`src/rtl/shift_deser_rx_if.sv`:
```
// Parallel word port of the serial receiver.
//   q        : received word, held stable while q_valid=1 and not consumed
//   q_valid  : q holds an unconsumed word
//   q_ready  : consumer accepts q when q_valid and q_ready are both 1 at a clk edge
// Handshake: a word moves on a rising clk edge where q_valid=1 and q_ready=1.
// The producer never changes q while q_valid=1 unless that same edge is an accept.
// q_ready has no effect while q_valid=0.
interface shift_deser_rx_if #(
  parameter int N = 8
);
  logic [N-1:0] q;
  logic         q_valid;
  logic         q_ready;

  modport master (output q, output q_valid, input q_ready);
  modport slave  (input q, input q_valid, output q_ready);
endinterface

```
`src/rtl/shift_deser_rx.sv`:
```
// Serial-in, parallel-out receiver for an MSB-first stream framed by sof.
// Ports:
//   clk        : rising-edge clock
//   rst        : asynchronous reset, active low
//   en         : bit strobe, SI/sof sampled only when en=1
//   SI         : serial data, MSB first
//   sof        : with en, marks the current SI bit as the word MSB
//   bus        : master side of the word port (q, q_valid, q_ready)
//   busy       : 1 while a frame is being received
//   overrun    : sticky, a completed word was dropped
//   frame_err  : sticky, a frame restarted over a partial word
//   err_clr    : synchronous clear of both sticky flags
//   state_o    : raw FSM state (0=IDLE, 1=RECV) for observation
module shift_deser_rx #(
  parameter int N = 8
) (
  input  logic                   clk,
  input  logic                   rst,
  input  logic                   en,
  input  logic                   SI,
  input  logic                   sof,
  shift_deser_rx_if.master       bus,
  output logic                   busy,
  output logic                   overrun,
  output logic                   frame_err,
  input  logic                   err_clr,
  output logic                   state_o
);

  localparam int CW = (N > 2) ? $clog2(N) : 1;

  typedef enum logic {IDLE = 1'b0, RECV = 1'b1} state_e;

  state_e         state_q, state_d;
  logic [N-1:0]   sr_q, sr_d;
  logic [CW-1:0]  cnt_q, cnt_d;
  logic [N-1:0]   word_q, word_d;
  logic           valid_q, valid_d;
  logic           ovr_q, ovr_d;
  logic           ferr_q, ferr_d;

  logic [N-1:0]   shifted;
  logic           complete;
  logic           ferr_set;
  logic           ovr_set;

  assign shifted = {sr_q[N-2:0], SI};

  always_ff @(posedge clk or negedge rst) begin
    if (!rst) begin
      state_q <= IDLE;
      sr_q    <= '0;
      cnt_q   <= '0;
      word_q  <= '0;
      valid_q <= 1'b0;
      ovr_q   <= 1'b0;
      ferr_q  <= 1'b0;
    end else begin
      state_q <= state_d;
      sr_q    <= sr_d;
      cnt_q   <= cnt_d;
      word_q  <= word_d;
      valid_q <= valid_d;
      ovr_q   <= ovr_d;
      ferr_q  <= ferr_d;
    end
  end

  // Framing FSM: bit collection and word completion.
  always_comb begin
    state_d  = state_q;
    sr_d     = sr_q;
    cnt_d    = cnt_q;
    complete = 1'b0;
    ferr_set = 1'b0;
    case (state_q)
      IDLE: begin
        if (en && sof) begin
          sr_d    = shifted;
          cnt_d   = CW'(1);
          state_d = RECV;
        end
      end
      RECV: begin
        if (en) begin
          sr_d = shifted;
          if (sof) begin
            // Restart: the partial word is abandoned, this bit is the new MSB.
            ferr_set = 1'b1;
            cnt_d    = CW'(1);
          end else if (cnt_q == CW'(N - 1)) begin
            complete = 1'b1;
            cnt_d    = '0;
            state_d  = IDLE;
          end else begin
            cnt_d = cnt_q + CW'(1);
          end
        end
      end
      default: state_d = IDLE;
    endcase
  end

  // Output word register and sticky flags.
  always_comb begin
    word_d  = word_q;
    valid_d = valid_q;
    ovr_set = 1'b0;
    if (complete) begin
      // An accept on the same edge frees the slot for the new word.
      if (!valid_q || bus.q_ready) begin
        word_d  = shifted;
        valid_d = 1'b1;
      end else begin
        ovr_set = 1'b1;
      end
    end else if (valid_q && bus.q_ready) begin
      valid_d = 1'b0;
    end
    // A set event on the same edge as err_clr keeps the flag set.
    ovr_d  = ovr_set  | (ovr_q  & ~err_clr);
    ferr_d = ferr_set | (ferr_q & ~err_clr);
  end

  assign bus.q       = word_q;
  assign bus.q_valid = valid_q;
  assign busy        = (state_q == RECV);
  assign overrun     = ovr_q;
  assign frame_err   = ferr_q;
  assign state_o     = state_q;

endmodule

```
`src/flat_wrapper.sv`:
```
// flat-port wrapper written by rule: the top's interface ports become plain ports
module shift_deser_rx_flat 
#(
  parameter int N = 8
)
  (clk, rst, en, SI, sof, busy, overrun, frame_err, err_clr, state_o, bus_q, bus_q_valid, bus_q_ready);
  shift_deser_rx_if #(.N(N)) bus_i ();
  input  logic clk;
  input  logic rst;
  input  logic en;
  input  logic SI;
  input  logic sof;
  output logic busy;
  output logic overrun;
  output logic frame_err;
  input  logic err_clr;
  output logic state_o;
  output wire logic [$bits(bus_i.q)-1:0] bus_q;
  output wire logic [$bits(bus_i.q_valid)-1:0] bus_q_valid;
  input wire logic [$bits(bus_i.q_ready)-1:0] bus_q_ready;
  assign bus_q = bus_i.q;
  assign bus_q_valid = bus_i.q_valid;
  assign bus_i.q_ready = bus_q_ready;
  shift_deser_rx #(.N(N)) u_core (.clk(clk), .rst(rst), .en(en), .SI(SI), .sof(sof), .bus(bus_i), .busy(busy), .overrun(overrun), .frame_err(frame_err), .err_clr(err_clr), .state_o(state_o));
endmodule
```
`config.mk`:
```
export PLATFORM = ihp-sg13g2
export DESIGN_NAME = shift_deser_rx_flat
export DESIGN_NICKNAME = d
export VERILOG_FILES = /design/src/rtl/shift_deser_rx_if.sv /design/src/rtl/shift_deser_rx.sv /design/src/flat_wrapper.sv
export SDC_FILE = /design/constraint.sdc
export NUM_CORES = 1
export LEC_CHECK = 0
export BUFFER_PORTS_ARGS = -buffer_cell sg13g2_buf_2
export CORE_MARGIN = 20
export CORE_UTILIZATION = 30
export DETAILED_ROUTE_END_ITERATION = 16
export PLACE_DENSITY = 0.58
export SLEW_MARGIN = 25
export SYNTH_ARGS = -nofsm -noshare
export SYNTH_HDL_FRONTEND = slang
export SYNTH_SLANG_ARGS = --single-unit
```
`constraint.sdc`:
```
create_clock -name clk -period 1.91 [get_ports clk]
set_clock_uncertainty 0.2 [all_clocks]
set_input_delay 0.2865 -clock clk [delete_from_list [all_inputs] [get_ports clk]]
set_output_delay 0.2865 -clock clk [all_outputs]
set_load 0.1 [all_outputs]
```
`ihp-sg13g2_excerpts/config.mk`:
```
# Some lines of ihp-sg13g2/config.mk
# The design's config.mk overrides what is set with ?=.
export DONT_USE_CELLS += \
sg13g2_lgcp_1 \
sg13g2_sighold \
sg13g2_slgcp_1 \
sg13g2_dfrbp_2
export IO_PLACER_V ?= Metal2
export IO_PLACER_H ?= Metal3
export MIN_ROUTING_LAYER    ?= Metal2
export MAX_ROUTING_LAYER    ?= Metal5
```
`ihp-sg13g2_excerpts/tech.lef`:
```
# Some lines of ihp-sg13g2/lef/sg13g2_tech.lef
LAYER Metal2
  TYPE ROUTING ;
  DIRECTION VERTICAL ;
  PITCH 0.48 ;
  WIDTH 0.20 ;
END Metal2
LAYER Metal3
  TYPE ROUTING ;
  DIRECTION HORIZONTAL ;
  PITCH 0.42 ;
  WIDTH 0.20 ;
END Metal3
LAYER Metal4
  TYPE ROUTING ;
  DIRECTION VERTICAL ;
  PITCH 0.48 ;
  WIDTH 0.20 ;
END Metal4
LAYER Metal5
  TYPE ROUTING ;
  DIRECTION HORIZONTAL ;
  PITCH 0.42 ;
  WIDTH 0.20 ;
END Metal5
# Some lines of ihp-sg13g2/lef/sg13g2_stdcell.lef
SITE CoreSite
  CLASS CORE ;
  SIZE 0.48 BY 3.78 ;
END CoreSite
```
`ihp-sg13g2_excerpts/setRC.tcl`:
```
# Some lines of ihp-sg13g2/setRC.tcl
# kohm/um and pF/um, for estimates until the routed wires are extracted.
set_layer_rc -layer Metal2 -resistance 2.53519E-03 -capacitance 1.69121E-04
set_layer_rc -layer Metal3 -resistance 1.54329E-03 -capacitance 1.82832E-04
set_layer_rc -layer Metal4 -resistance 6.31424E-04 -capacitance 1.66454E-04
set_layer_rc -layer Metal5 -resistance 6.84051E-04 -capacitance 8.57431E-05
set_wire_rc -signal -resistance 2.07259E-03 -capacitance 1.73072E-04
set_wire_rc -clock -resistance 2.48603E-03 -capacitance 1.44812E-04
```
`ihp-sg13g2_excerpts/cells.lib`:
```
/* Parts of the Liberty data used for synthesis and timing (excerpt, values as in the source).
   Cells: for some kinds of gate, the type with the most total area after synthesis of the first
   run. It also covers part of the worst setup path after synthesis of the first run. Delay tables
   are given for some arcs of that path, cut to the rows and columns near its slews and loads. Of an
   arc's conditions, only those that set its delay on the path are kept. The other tables are
   samples, cut to their first index points. Other cells, attributes and tables are omitted. */
/* ihp-sg13g2/lib/sg13g2_stdcell_typ_1p20V_25C.lib */
library (sg13g2_stdcell_typ_1p20V_25C) {
  delay_model : table_lookup;
  capacitive_load_unit (1,pf);
  leakage_power_unit : "1pW";
  time_unit : "1ns";
  voltage_unit : "1V";
  nom_temperature : 25;
  nom_voltage : 1.2;
  operating_conditions (sg13g2_stdcell_typ_1p20V_25C) {
    process : 1;
    temperature : 25;
    voltage : 1.2;
  }
  lu_table_template (TIMING_DELAY_7x7ds1) {
    variable_1 : input_net_transition;
    variable_2 : total_output_net_capacitance;
  }
  power_lut_template (passive_POWER_7x1ds1) {
    variable_1 : input_transition_time;
  }
  cell (sg13g2_dfrbpq_1) {
    area : 48.9888;
    cell_leakage_power : 510.516;
    pin (Q) {
      direction : "output";
      function : "IQ";
      max_capacitance : 0.3;
      timing () {
        related_pin : "CLK";
        timing_sense : non_unate;
        timing_type : rising_edge;
        cell_rise (TIMING_DELAY_7x7ds1) {
          index_1 ("0.0186, 0.0966");
          index_2 ("0.108, 0.18");
          values ( \
            "0.456284, 0.655461", \
            "0.494267, 0.693571" \
          );
        }
      }
    }
    pin (CLK) {
      direction : "input";
      capacitance : 0.00276968;
      rise_capacitance : 0.00296935;
      fall_capacitance : 0.00253673;
      internal_power () {
        rise_power (passive_POWER_7x1ds1) {
          index_1 ("0.0186, 0.0966, 0.174");
          values ( \
            "0.0110468, 0.0106605, 0.0106869" \
          );
        }
      }
    }
    pin (D) {
      direction : "input";
      capacitance : 0.00141962;
      rise_capacitance : 0.00140953;
      fall_capacitance : 0.00142972;
    }
    pin (RESET_B) {
      direction : "input";
      capacitance : 0.00508666;
      rise_capacitance : 0.00509659;
      fall_capacitance : 0.00507838;
    }
    ff (IQ,IQN) {
      clear : "RESET_B'";
      clocked_on : "CLK";
      next_state : "D";
    }
  }
  cell (sg13g2_mux2_1) {
    area : 18.144;
    cell_leakage_power : 246.339;
    pin (X) {
      direction : "output";
      function : "(!S*A0)+(S*A1)";
      max_capacitance : 0.3;
      timing () {
        related_pin : "S";
        timing_sense : negative_unate;
        timing_type : combinational;
        when : "(A0 * !A1)";
        cell_fall (TIMING_DELAY_7x7ds1) {
          index_1 ("0.174, 0.3294, 0.6408");
          index_2 ("0.001, 0.0234, 0.039");
          values ( \
            "0.193266, 0.259153, 0.295551", \
            "0.223782, 0.289763, 0.326061", \
            "0.268417, 0.334422, 0.370815" \
          );
        }
      }
    }
    pin (A0) {
      direction : "input";
      capacitance : 0.00278055;
      rise_capacitance : 0.00282301;
      fall_capacitance : 0.00273808;
    }
    pin (A1) {
      direction : "input";
      capacitance : 0.00288461;
      rise_capacitance : 0.0029269;
      fall_capacitance : 0.00284232;
    }
    pin (S) {
      direction : "input";
      capacitance : 0.00505031;
      rise_capacitance : 0.00509659;
      fall_capacitance : 0.00500403;
    }
  }
  cell (sg13g2_nand3_1) {
    area : 9.072;
    cell_leakage_power : 87.1848;
    pin (Y) {
      direction : "output";
      function : "!(A*B*C)";
      max_capacitance : 0.3;
    }
    pin (A) {
      direction : "input";
      capacitance : 0.00287977;
      rise_capacitance : 0.00291574;
      fall_capacitance : 0.0028438;
    }
    pin (B) {
      direction : "input";
      capacitance : 0.00300949;
      rise_capacitance : 0.00311491;
      fall_capacitance : 0.00290407;
    }
    pin (C) {
      direction : "input";
      capacitance : 0.00297917;
      rise_capacitance : 0.00310025;
      fall_capacitance : 0.00285809;
    }
  }
  cell (sg13g2_nand3b_1) {
    area : 12.7008;
    pin (Y) {
      direction : "output";
      function : "!(!A_N*B*C)";
      max_capacitance : 0.3;
      timing () {
        related_pin : "B";
        timing_sense : negative_unate;
        timing_type : combinational;
        cell_fall (TIMING_DELAY_7x7ds1) {
          index_1 ("0.3294, 0.6408");
          index_2 ("0.001, 0.0234");
          values ( \
            "0.121287, 0.31072", \
            "0.153734, 0.397579" \
          );
        }
      }
    }
    pin (A_N) {
      direction : "input";
      capacitance : 0.00222256;
      rise_capacitance : 0.00225252;
      fall_capacitance : 0.00219259;
    }
    pin (B) {
      direction : "input";
      capacitance : 0.00297309;
      rise_capacitance : 0.00307879;
      fall_capacitance : 0.00286738;
    }
    pin (C) {
      direction : "input";
      capacitance : 0.00298984;
      rise_capacitance : 0.00311115;
      fall_capacitance : 0.00286853;
    }
  }
  cell (sg13g2_nor3_2) {
    area : 16.3296;
    pin (Y) {
      direction : "output";
      function : "!(A+B+C)";
      max_capacitance : 0.6;
      timing () {
        related_pin : "A";
        timing_sense : negative_unate;
        timing_type : combinational;
        cell_rise (TIMING_DELAY_7x7ds1) {
          index_1 ("0.174, 0.3294");
          index_2 ("0.001, 0.0468");
          values ( \
            "0.109775, 0.323608", \
            "0.128533, 0.362803" \
          );
        }
      }
    }
    pin (A) {
      direction : "input";
      capacitance : 0.00575969;
      rise_capacitance : 0.00569391;
      fall_capacitance : 0.00582547;
    }
    pin (B) {
      direction : "input";
      capacitance : 0.0057518;
      rise_capacitance : 0.00575015;
      fall_capacitance : 0.00575344;
    }
    pin (C) {
      direction : "input";
      capacitance : 0.00557185;
      rise_capacitance : 0.00574315;
      fall_capacitance : 0.00540054;
    }
  }
  cell (sg13g2_o21ai_1) {
    area : 9.072;
    cell_leakage_power : 126.64;
    pin (Y) {
      direction : "output";
      function : "!((A1+A2)*B1)";
      max_capacitance : 0.3;
    }
    pin (A1) {
      direction : "input";
      capacitance : 0.00337155;
      rise_capacitance : 0.00346418;
      fall_capacitance : 0.00327892;
    }
    pin (A2) {
      direction : "input";
      capacitance : 0.0033406;
      rise_capacitance : 0.00352754;
      fall_capacitance : 0.00315366;
    }
    pin (B1) {
      direction : "input";
      capacitance : 0.00320963;
      rise_capacitance : 0.00329962;
      fall_capacitance : 0.00311964;
    }
  }
}
```
======== The excerpt's cells in the synthesized netlist of the first run ========
cells by type
  library cell      number  total area (um^2)
  dfrbpq_1          22      1077.8
  mux2_1            16      290.3
  nand3_1           4       36.3
  o21ai_1           3       27.2
  nand3b_1          2       25.4
  nor3_2            1       16.3
  other types (11)  19      159.6
  all cells         67      1632.9

======== Slew, load and delay along the worst setup path after synthesis of the first run ========
No wires, ideal clock.
launch
  kind .................................... flip-flop to flip-flop
  clock arrival at the launching flip-flop .. 0.0000 ns
arcs
  library cell  pins      transitions   input transition (ns)  load (pF)  cell delay (ns)  output arrival (ns)
  dfrbpq_1      CLK -> Q  rise -> rise  0.0000                 0.1214     0.4842           0.4842
  nand3b_1      B -> Y    rise -> fall  0.4960                 0.0111     0.2376           0.7218
  nor3_2        A -> Y    fall -> rise  0.1762                 0.0408     0.2960           1.0178
  mux2_1        S -> X    rise -> fall  0.2885                 0.0014     0.2170           1.2348
at the end point
  data arrival time ....................... 1.2348 ns
  data required time ...................... 1.5840 ns
  slack ................................... 0.3492 ns

==> key figures, run 1 <==
Placed design
  • DP Worst Slack: 0.458 ns
  • Port Buf Inserts: 19
  • Hpwl dp: 1900 um
  • Routability congestion estimate: 0.512
  • Placed insts: 88

Route
  • DR WL Metal4: 9 um
  • WL/cell: 26.2 um
  • DRC Markers: 0
  • Metal2 wire length: 1180 um
  • Vias/cell: 5.85
  • Via Count: 556
  • Initial DRC Count: 59
  • First-pass DRT Iterations: 4
  • DRT antenna net count: 0
  • WL Metal3: 1300 um
  • Routed wire length: 2490 um

Synth
  • Post-synthesis sequential area ratio: 66.0%
  • Synth cell types: 17
  • Mean Syn Cell Area: 24.4 sq um
  • Yosys warning count: 1
  • Post-Synthesis Cells: 67
  • Synthesized net count: 74
  • #FFs+latches synth: 22
  • Syn Std Cell Area: 1630 sq um

Setup path
  • Slowest stage delay, CP: 0.34 ns
  • Reg-to-reg slack, setup: 0.59 ns
  • Crit end category: flop
  • R2R cell count: 3
  • Critical R2R Launch: u_core.busy
  • Critical Path RT: 1.78 ns
  • CP Launch Type: flop
  • Reg-to-reg endpoint: u_core.bus.q[6]
  • CP max-delay cell: nor3_2
  • Worst Path Arrival: 1.20 ns
  • Cells along the critical path: nand3b_1 -> nor3_2 -> mux2_1
  • Crit path kind: reg2reg
  • Worst Path Max Fanout: 8

STA
  • Fmax: 756 MHz
  • RSZ-0062 raised after global routing: no
  • Final Max Slew Viols: 0
  • Max-fanout violation count: 0
  • Worst-margin pin slew: 0.351 ns
  • Final-report hold violation count: 0
  • Slew HR: 86.0%
  • Final Setup Violations: 0
  • WHS: 0.0465 ns
  • Final worst path period share: 69.2%
  • Setup TNS: 0 ns
  • Final WS setup: 0.588 ns
  • Min Tclk post-route: 1.32 ns

Layout
  • Total inserted antenna cells: 0
  • Net count reported at finish: 102
  • Area grow syn2layout: 16.6%
  • Layout Cells excl Fill: 95
  • Layout cell share with drive strength beyond 1: 27.4%

Clock tree
  • CTS tree: done
  • Clock Latency Late Sink: 0.19 ns
  • Clock Tree Buf Depth: 2
  • Sink Count: 22
  • Clock buffer count from CTS: 5
  • CTS HTree Levels: 2
  • Clock slew at reported path FFs: 0.04 ns
  • Cts repair resizes: 0
  • Hold-fix buffers, CTS: 0
  • Root Buffer: buf_4
  • Post-CTS Setup Inserts: 0

Global route
  • Overflow after GRT: 0
  • Initial antenna violation count: 0
  • Largest net degree at the start of global routing: 9
  • All-Layer GR Usage: 3.00%
  • First-pass GRT wire length: 3980 um
  • Vias in the first global route: 632

Die
  • Die Ht: 114 um
  • Starting Density: 32.7%
  • Die area: 12900 sq um
  • Tap Cells: 0
  • Row Count: 18
  • Die X: 114 um
  • Io pins: 20
  • Core Region: 5000 sq um

Run status
  • Status: completed

Power and ir drop
  • VDD IR-drop max: 1.73 mV
  • Overall power: 1.58 mW
  • Power per cell area: 830 nW/um^2
  • Lkg Pwr: 201 nW

Flow run
  • Max cap viols: 0

Hold path
  • Hold Crit Depth: 2
  • Min-delay worst type: in2reg
  • Worst Hold End: u_core.frame_err
  • Critical hold path startpoint: err_clr
-- cells by family (layout without fill, tap and decap cells) --
family	after synthesis	count (layout)	share of synthesized area, %
DFF	22	22	66.0
AOI/OAI and AO/OA	6	6	3.44
buffers and inverters	6	34	2.22
muxes	16	16	17.8
and+or+nand+nor	17	17	10.6
-- sequential cells by signal, indices dropped and copies added, names as in the netlist --
name                cells
u_core.busy             1
u_core.bus.q_valid      1
u_core.sr_q             7
u_core.bus.q            8
u_core.frame_err        1
u_core.cnt_q            3
u_core.overrun          1
-- worst max path at each step --
stage                           start              end  slack [ns]  cells after the start
after detailed placement          sof  u_core.bus.q[6]        0.46                      4
after floorplan           u_core.busy  u_core.bus.q[0]        0.35                      3
after CTS                 u_core.busy  u_core.bus.q[6]        0.56                      3
final                     u_core.busy  u_core.bus.q[6]        0.59                      3
after global routing      u_core.busy  u_core.bus.q[6]        0.48                      3
after global placement            sof  u_core.bus.q[6]        0.47                      4
-- synthesized netlist by cell type --
master    number  area share (%)
nand4_1        1            0.67
or2_2          1            0.67
o21ai_1        3             1.7
or4_1          1            0.89
nand2_1        2            0.89
nor2b_1        1            0.56
a22oi_1        1            0.66
dfrbpq_1      22              66
inv_1          4             1.3
nand2b_1       3             1.7
a21oi_1        2             1.1
buf_1          2            0.89
nand3b_1       2             1.6
nand3_1        4             2.2
mux2_1        16              18
nor3_2         1             1.0
nor2_1         1            0.44
-- metrics by stage --
| stage | util, % | cell area (sq um) |
|---|---|---|
| after floorplan | - | 1630 |
| after global placement | 36.4 | 1820 |
| after detailed placement | 36.4 | 1820 |
| after CTS | 38.1 | 1900 |
| after global routing | 38.1 | 1900 |
| final | 38.1 | 1900 |
-- layout make-up --
class	instances	area [sq um]
Clock buffer	5	72.6
Clock inverter	2	10.9
Fill cell	320	3090
Inverter	4	21.8
Multi-Input combinational cell	39	519
Sequential cell	22	1080
Timing Repair Buffer	23	201
-- routing by layer --
metal	global-route usage (%)	part of all wire, %	up-vias
Metal4	0	0.36	0
Metal3	5.73	52	4
Metal5	0	0	-
Metal2	6.29	47	245
Metal1	-	-	307
-- layout by cell type, fill, tap and decap left out --
cell type / count
buf_1: 4
nand3b_1: 2
dfrbpq_1: 22
buf_2: 19
buf_4: 5
nand2b_1: 3
nand3_1: 4
nor3_2: 1
nand4_1: 1
o21ai_1: 3
a22oi_1: 1
or2_2: 1
or4_1: 1
a21oi_1: 2
nor2b_1: 1
mux2_1: 16
nand2_1: 2
inv_1: 6
nor2_1: 1
-- worst max-delay path: cells and delay by family, from the launching register on --
kind / cells / cell delay, ns
simple gates: 2 / 0.51
flops: 1 / 0.26
mux: 1 / 0.24
-- power breakdown --
group	internal [mW]	total, mW	switching, mW
sequential	0.829	0.895	0.0659
clock	0.0995	0.198	0.0982
combinational	0.131	0.488	0.357
total	1.06	1.58	0.521
(Power assumes the default switching activity.)
==> run 2: changes to the inputs <==
- PLACE_DENSITY: 0.58 -> 0.59
- clock period: 1.91 -> 1.1 ns (I/O delays scaled with it)
==> key figures, run 2 (same netlist as run 1, synthesis figures left out) <==
Die
  • Starting Density: 32.7%
  • Die area: 12900 sq um
  • Core Region: 5000 sq um
  • Tap Cells: 0
  • Die Ht: 114 um
  • Io pins: 20
  • Row Count: 18
  • Die X: 114 um

Setup path
  • Crit end category: flop
  • Cells along the critical path: nand3_1 -> nor3_2 -> buf_8 -> mux2_1
  • Critical R2R Launch: u_core.cnt_q[1]
  • CP max-delay cell: dfrbpq_1
  • Critical Path RT: 0.97 ns
  • Worst Path Max Fanout: 8
  • R2R cell count: 4
  • Worst Path Arrival: 0.93 ns
  • Crit. Startpoint: u_core.cnt_q[1]
  • Slowest stage delay, CP: 0.19 ns
  • Crit path kind: reg2reg
  • CP Launch Type: flop

Route
  • Initial DRC Count: 39
  • DRT antenna net count: 0
  • Routed wire length: 2380 um
  • WL Metal3: 1260 um
  • DR WL Metal4: 6 um
  • Metal2 wire length: 1110 um
  • First-pass DRT Iterations: 4
  • Top sig layer: Metal4
  • WL/cell: 21.8 um
  • Vias/cell: 5.47
  • DRC Markers: 0
  • Via Count: 596

Clock tree
  • Root Buffer: buf_4
  • CTS HTree Levels: 2
  • Clock buffer count from CTS: 5
  • Clock slew at reported path FFs: 0.04 ns
  • Sink Count: 22
  • Clock Latency Late Sink: 0.19 ns
  • Clock Tree Buf Depth: 2
  • CTS tree: done

Layout
  • Layout Cells excl Fill: 109
  • Net count reported at finish: 115
  • Area grow syn2layout: 27.7%
  • Most frequent cells in the layout: dfrbpq_1 (20), buf_2 (19), mux2_1 (16)
  • Total inserted antenna cells: 0
  • Largest register FFs: 8
  • Design Area, Final: 2080 sq um
  • Most common library cell in the layout ignoring fill and taps: dfrbpq_1
  • Layout Utilization: 41.7%
  • Layout cell share with drive strength beyond 1: 28.4%

Power and ir drop
  • Sw power: 900 uW
  • Sw Ratio: 32.2%
  • Overall power: 2.80 mW
  • Combinational Power Share: 32.7%
  • VDD IR-drop max: 2.08 mV
  • Seq pwr share: 54.8%
  • P_int: 1.90 mW
  • Power share of the clock group: 12.5%
  • Lkg Pwr: 193 nW
  • Power per cell area: 1340 nW/um^2

Placed design
  • Port Buf Inserts: 19
  • Routability congestion estimate: 0.530
  • Placed insts: 96
  • Dpl cell area: 1910 sq um
  • DP Worst Slack: 0.0138 ns
  • Hpwl dp: 1870 um

Global route
  • First-pass GRT wire length: 3780 um
  • Vias in the first global route: 663
  • All-Layer GR Usage: 2.80%
  • Overflow after GRT: 0
  • Largest net degree at the start of global routing: 9
  • Initial antenna violation count: 0

STA
  • Final WS setup: 0.0423 ns
  • Setup TNS: 0 ns
  • Fmax: 945 MHz
  • Min Tclk post-route: 1.06 ns
  • Final Setup Violations: 0
  • Worst-margin pin slew: 0.217 ns
  • RSZ-0062 raised after global routing: yes
  • Final worst path period share: 96.2%
  • WHS: 0.00362 ns
  • Max-fanout violation count: 0
  • Slew HR: 91.3%
  • Final Max Slew Viols: 0
  • Final-report hold violation count: 0

Run status
  • Status: completed

Hold path
  • Min-delay worst type: in2async

Flow run
  • Max cap viols: 0
## run 2: changes by cell type in the layout (fill, tap and decap cells not counted), sizes merged
cell,delta
buf,+11
dlygate4sd3,+3
## run 2: worst paths after layout
| kind | endpoint | slack [ns] |
|---|---|---|
| max in group asynchronous | u_core.bus.q[3] | 0.47 |
| max reg2reg | u_core.bus.q[0] | 0.04 |
| max | u_core.bus.q[0] | 0.04 |
| min | u_core.bus.q[0] | 0.004 |
| min in group clk | u_core.frame_err | 0.09 |
| min reg2reg | u_core.frame_err | 0.10 |
## run 2: critical path, delay by kind of cell, from the launching register on
family / cells / cell delay (ns)
and+or+nand+nor: 2 / 0.27
DFF: 1 / 0.19
muxes: 1 / 0.16
buffers and inverters: 1 / 0.12
## run 2: routing by layer
layer,vias to the layer above,GRT usage (%)
Metal1,338,-
Metal2,256,5.68
Metal3,2,5.50
Metal4,0,0
Metal5,-,0
## run 2: repair_timing
action                                  4_1_cts  5_1_grt
hold endpoints to repair                      5        0
endpoints found under the setup margin        1        9
setup buffers                                 0        2
pin swaps                                     0        3
gates resized for setup                       1        2
hold buffers                                  3        0
## run 2: power groups by stage
stage               logic, mW  clock network, mW  registers (mW)
finish                  0.914              0.351            1.53
global route            0.958              0.397            1.56
global placement        0.900                  0            1.55
floorplan               0.212                  0            2.03
CTS                     0.911              0.365            1.54
detailed placement      0.900                  0            1.55
## run 2: area by class of cell
cell class / count / area, sq um
clock buffers: 6 / 79.8
fillers: 310 / 2910
flip-flops and latches: 22 / 1080
clock inverters: 2 / 10.9
repair buffers: 36 / 372
inverters: 4 / 21.8
multi-input cells: 39 / 519
==> run 3: changes to the inputs <==
- ABC_AREA: default -> 1
- CORE_ASPECT_RATIO: default -> 0.7
==> key figures, run 3 <==
Layout
  • Layout cell share with drive strength beyond 1: 30.0%
  • Most frequent cells in the layout: buf_2 (22), nand2_1 (20), dfrbpq_1 (19)
  • Net count reported at finish: 137
  • Fillers: 357
  • Register area: 1080 sq um
  • Area of the multi-input gates: 557 sq um
  • Largest register FFs: 8
  • Area grow syn2layout: 20.4%
  • Layout Cells excl Fill: 130
  • Design Area, Final: 2070 sq um
  • Total inserted antenna cells: 0
  • Most common library cell in the layout ignoring fill and taps: buf_2

Setup path
  • Reg-to-reg slack, setup: 0.09 ns
  • Worst Path Arrival: 0.89 ns
  • R2R cell count: 6
  • Crit path to: u_core.bus.q[5]
  • Worst Path Max Fanout: 8
  • CP Launch Type: flop
  • Crit path kind: reg2reg
  • Crit end category: flop
  • Reg-to-reg endpoint: u_core.bus.q[5]
  • Critical Path RT: 0.98 ns
  • Critical R2R Launch: u_core.busy
  • Crit. Startpoint: u_core.busy

Clock tree
  • Clock slew at reported path FFs: 0.04 ns
  • Clock Tree Buf Depth: 2
  • Clock Latency Late Sink: 0.19 ns
  • Sink Count: 22
  • CTS HTree Levels: 2
  • CTS tree: done
  • Clock buffer count from CTS: 5
  • Root Buffer: buf_4

Synth
  • Post-Synthesis Cells: 97
  • Most frequent cell after synthesis: dfrbpq_1
  • Synthesized net count: 104
  • #FFs+latches synth: 22
  • Syn Std Cell Area: 1720 sq um
  • Synth cell count leaders: dfrbpq_1 (22), nand2_1 (20), nand3_1 (11)
  • Yosys top cell area share: 62.7%
  • Synth top area cells: dfrbpq_1 (63%), nand2_1 (8.4%), nand3_1 (5.8%)
  • Largest area contributor in the netlist: dfrbpq_1
  • Post-synthesis sequential area ratio: 62.7%
  • Yosys warning count: 1
  • Synth Flop Type: dfrbpq_1
  • Synth cell types: 16
  • Mean Syn Cell Area: 17.7 sq um

Placed design
  • Port Buf Inserts: 19
  • Placed insts: 119
  • Dpl cell area: 1930 sq um
  • Routability congestion estimate: 0.519
  • Hpwl dp: 2160 um

Die
  • Row Count: 16
  • Core Region: 5460 sq um
  • Tap Cells: 0
  • Die Ht: 103 um
  • Die area: 13500 sq um
  • Die X: 131 um
  • Starting Density: 31.5%
  • Io pins: 20

Route
  • Via Count: 698
  • First-pass DRT Iterations: 4
  • DR WL Metal4: 5 um
  • Vias/cell: 5.37
  • WL/cell: 22.1 um
  • DRC Markers: 0
  • Routed wire length: 2870 um
  • Initial DRC Count: 23
  • WL Metal3: 1370 um
  • Metal2 wire length: 1500 um
  • DRT antenna net count: 0

Power and ir drop
  • Sw power: 1.01 mW
  • Power share of the clock group: 12.1%
  • Power per cell area: 1390 nW/um^2
  • Lkg Pwr: 220 nW
  • Combinational Power Share: 32.8%
  • Sw Ratio: 34.9%
  • P_int: 1.87 mW
  • Seq pwr share: 55.1%
  • VDD IR-drop max: 5.67 mV

Global route
  • Largest net degree at the start of global routing: 9
  • First-pass GRT wire length: 4680 um
  • Initial antenna violation count: 0
  • Overflow after GRT: 0
  • All-Layer GR Usage: 3.37%
  • Vias in the first global route: 743

STA
  • Final worst path period share: 92.1%
  • Min Tclk post-route: 1.01 ns
  • Fmax: 987 MHz
  • Setup TNS: 0 ns
  • Slew HR: 91.4%
  • Final Setup Violations: 0
  • Final Max Slew Viols: 0
  • Worst-margin pin slew: 0.217 ns
  • Max-fanout violation count: 0
  • RSZ-0062 raised after global routing: no
  • Final-report hold violation count: 0

Hold path
  • Min-delay worst type: in2reg

Run status
  • Status: completed

Flow run
  • Max cap viols: 0
run 3: cell types whose count changed after synthesis, moves of 4 or more:
cell	before	now
nand2_1	2	20
mux2_1	16	1
nand3_1	4	11
nor2_1	1	7
o21ai_1	3	8
a21oi_1	2	6
nand2_2	0	4
run 3: final cells by class:
class,instances,share of cell area [%]
Sequential cell,22,52.3
Multi-Input combinational cell,64,26.9
Timing Repair Buffer,30,14.9
Clock buffer,5,3.51
Inverter,7,1.84
Clock inverter,2,0.526
run 3: repair_timing:
item | in CTS | in global routing
hold buffers | 2 | 0
setup buffers | 0 | 2
endpoints found under the setup margin | 0 | 8
gates resized for setup | 0 | 2
hold endpoints to repair | 4 | 0
run 3: critical path: stages (launching register included):
cell and delay [ns]:
dfrbpq_2 0.22, nand2_2 0.08, nor2_2 0.05, nand3_1 0.11
buf_2 0.14, nand2_1 0.05, nand2_1 0.04
run 3: routing by layer:
metal | part of all wire [%] | vias to the layer above | GRT usage [%]
Metal2 | 52 | 299 | 8.29
Metal4 | 0.17 | 0 | 0
Metal3 | 48 | 4 | 5.57
Metal1 | - | 395 | -
Metal5 | 0 | - | 0
run 3: worst min path at each step:
stage | slack [ns] | startpoint | end | cells past startpoint
floorplan | 0.05 | err_clr | u_core.overrun | 1
global placement | 0.08 | u_core.bus.q[0] | u_core.bus.q[0] | 2
detailed placement | 0.08 | u_core.bus.q[1] | u_core.bus.q[1] | 2
CTS | 0.004 | sof | u_core.bus.q_valid | 4
global route | 0.03 | rst | u_core.cnt_q[0] | 1
finish | 0.01 | bus_q_ready | u_core.bus.q_valid | 3
run 3: kinds of logic (layout without fill, tap and decap cells):
kind of cell	Yosys count	after routing	synth area share (%)
flops	22	22	62.7
mux	1	1	1.05
simple gates	49	49	23.5
compound gates	14	14	7.38
buf+inv	11	44	5.38
run 3: stage by stage:
step | util (%) | setup WS, ns | hold slack, ns | power (mW)
after global placement | 35.4 | 0.0471 | 0.0765 | 2.53
final | 37.9 | 0.0867 | 0.0122 | 2.88
after detailed placement | 35.4 | 0.0278 | 0.0803 | 2.54
after CTS | 37.6 | 0.0250 | 0.00354 | 2.90
after global routing | 37.9 | 0.00256 | 0.0311 | 3.02
after floorplan | - | 0.00269 | 0.0464 | 2.32
run 3: power by group through the flow:
stage,logic [mW],registers (mW),clock network [mW]
after floorplan,0.274,2.05,0
after global placement,0.935,1.59,0
after detailed placement,0.935,1.60,0
after CTS,0.946,1.59,0.364
after global routing,1.00,1.62,0.396
final,0.946,1.59,0.348
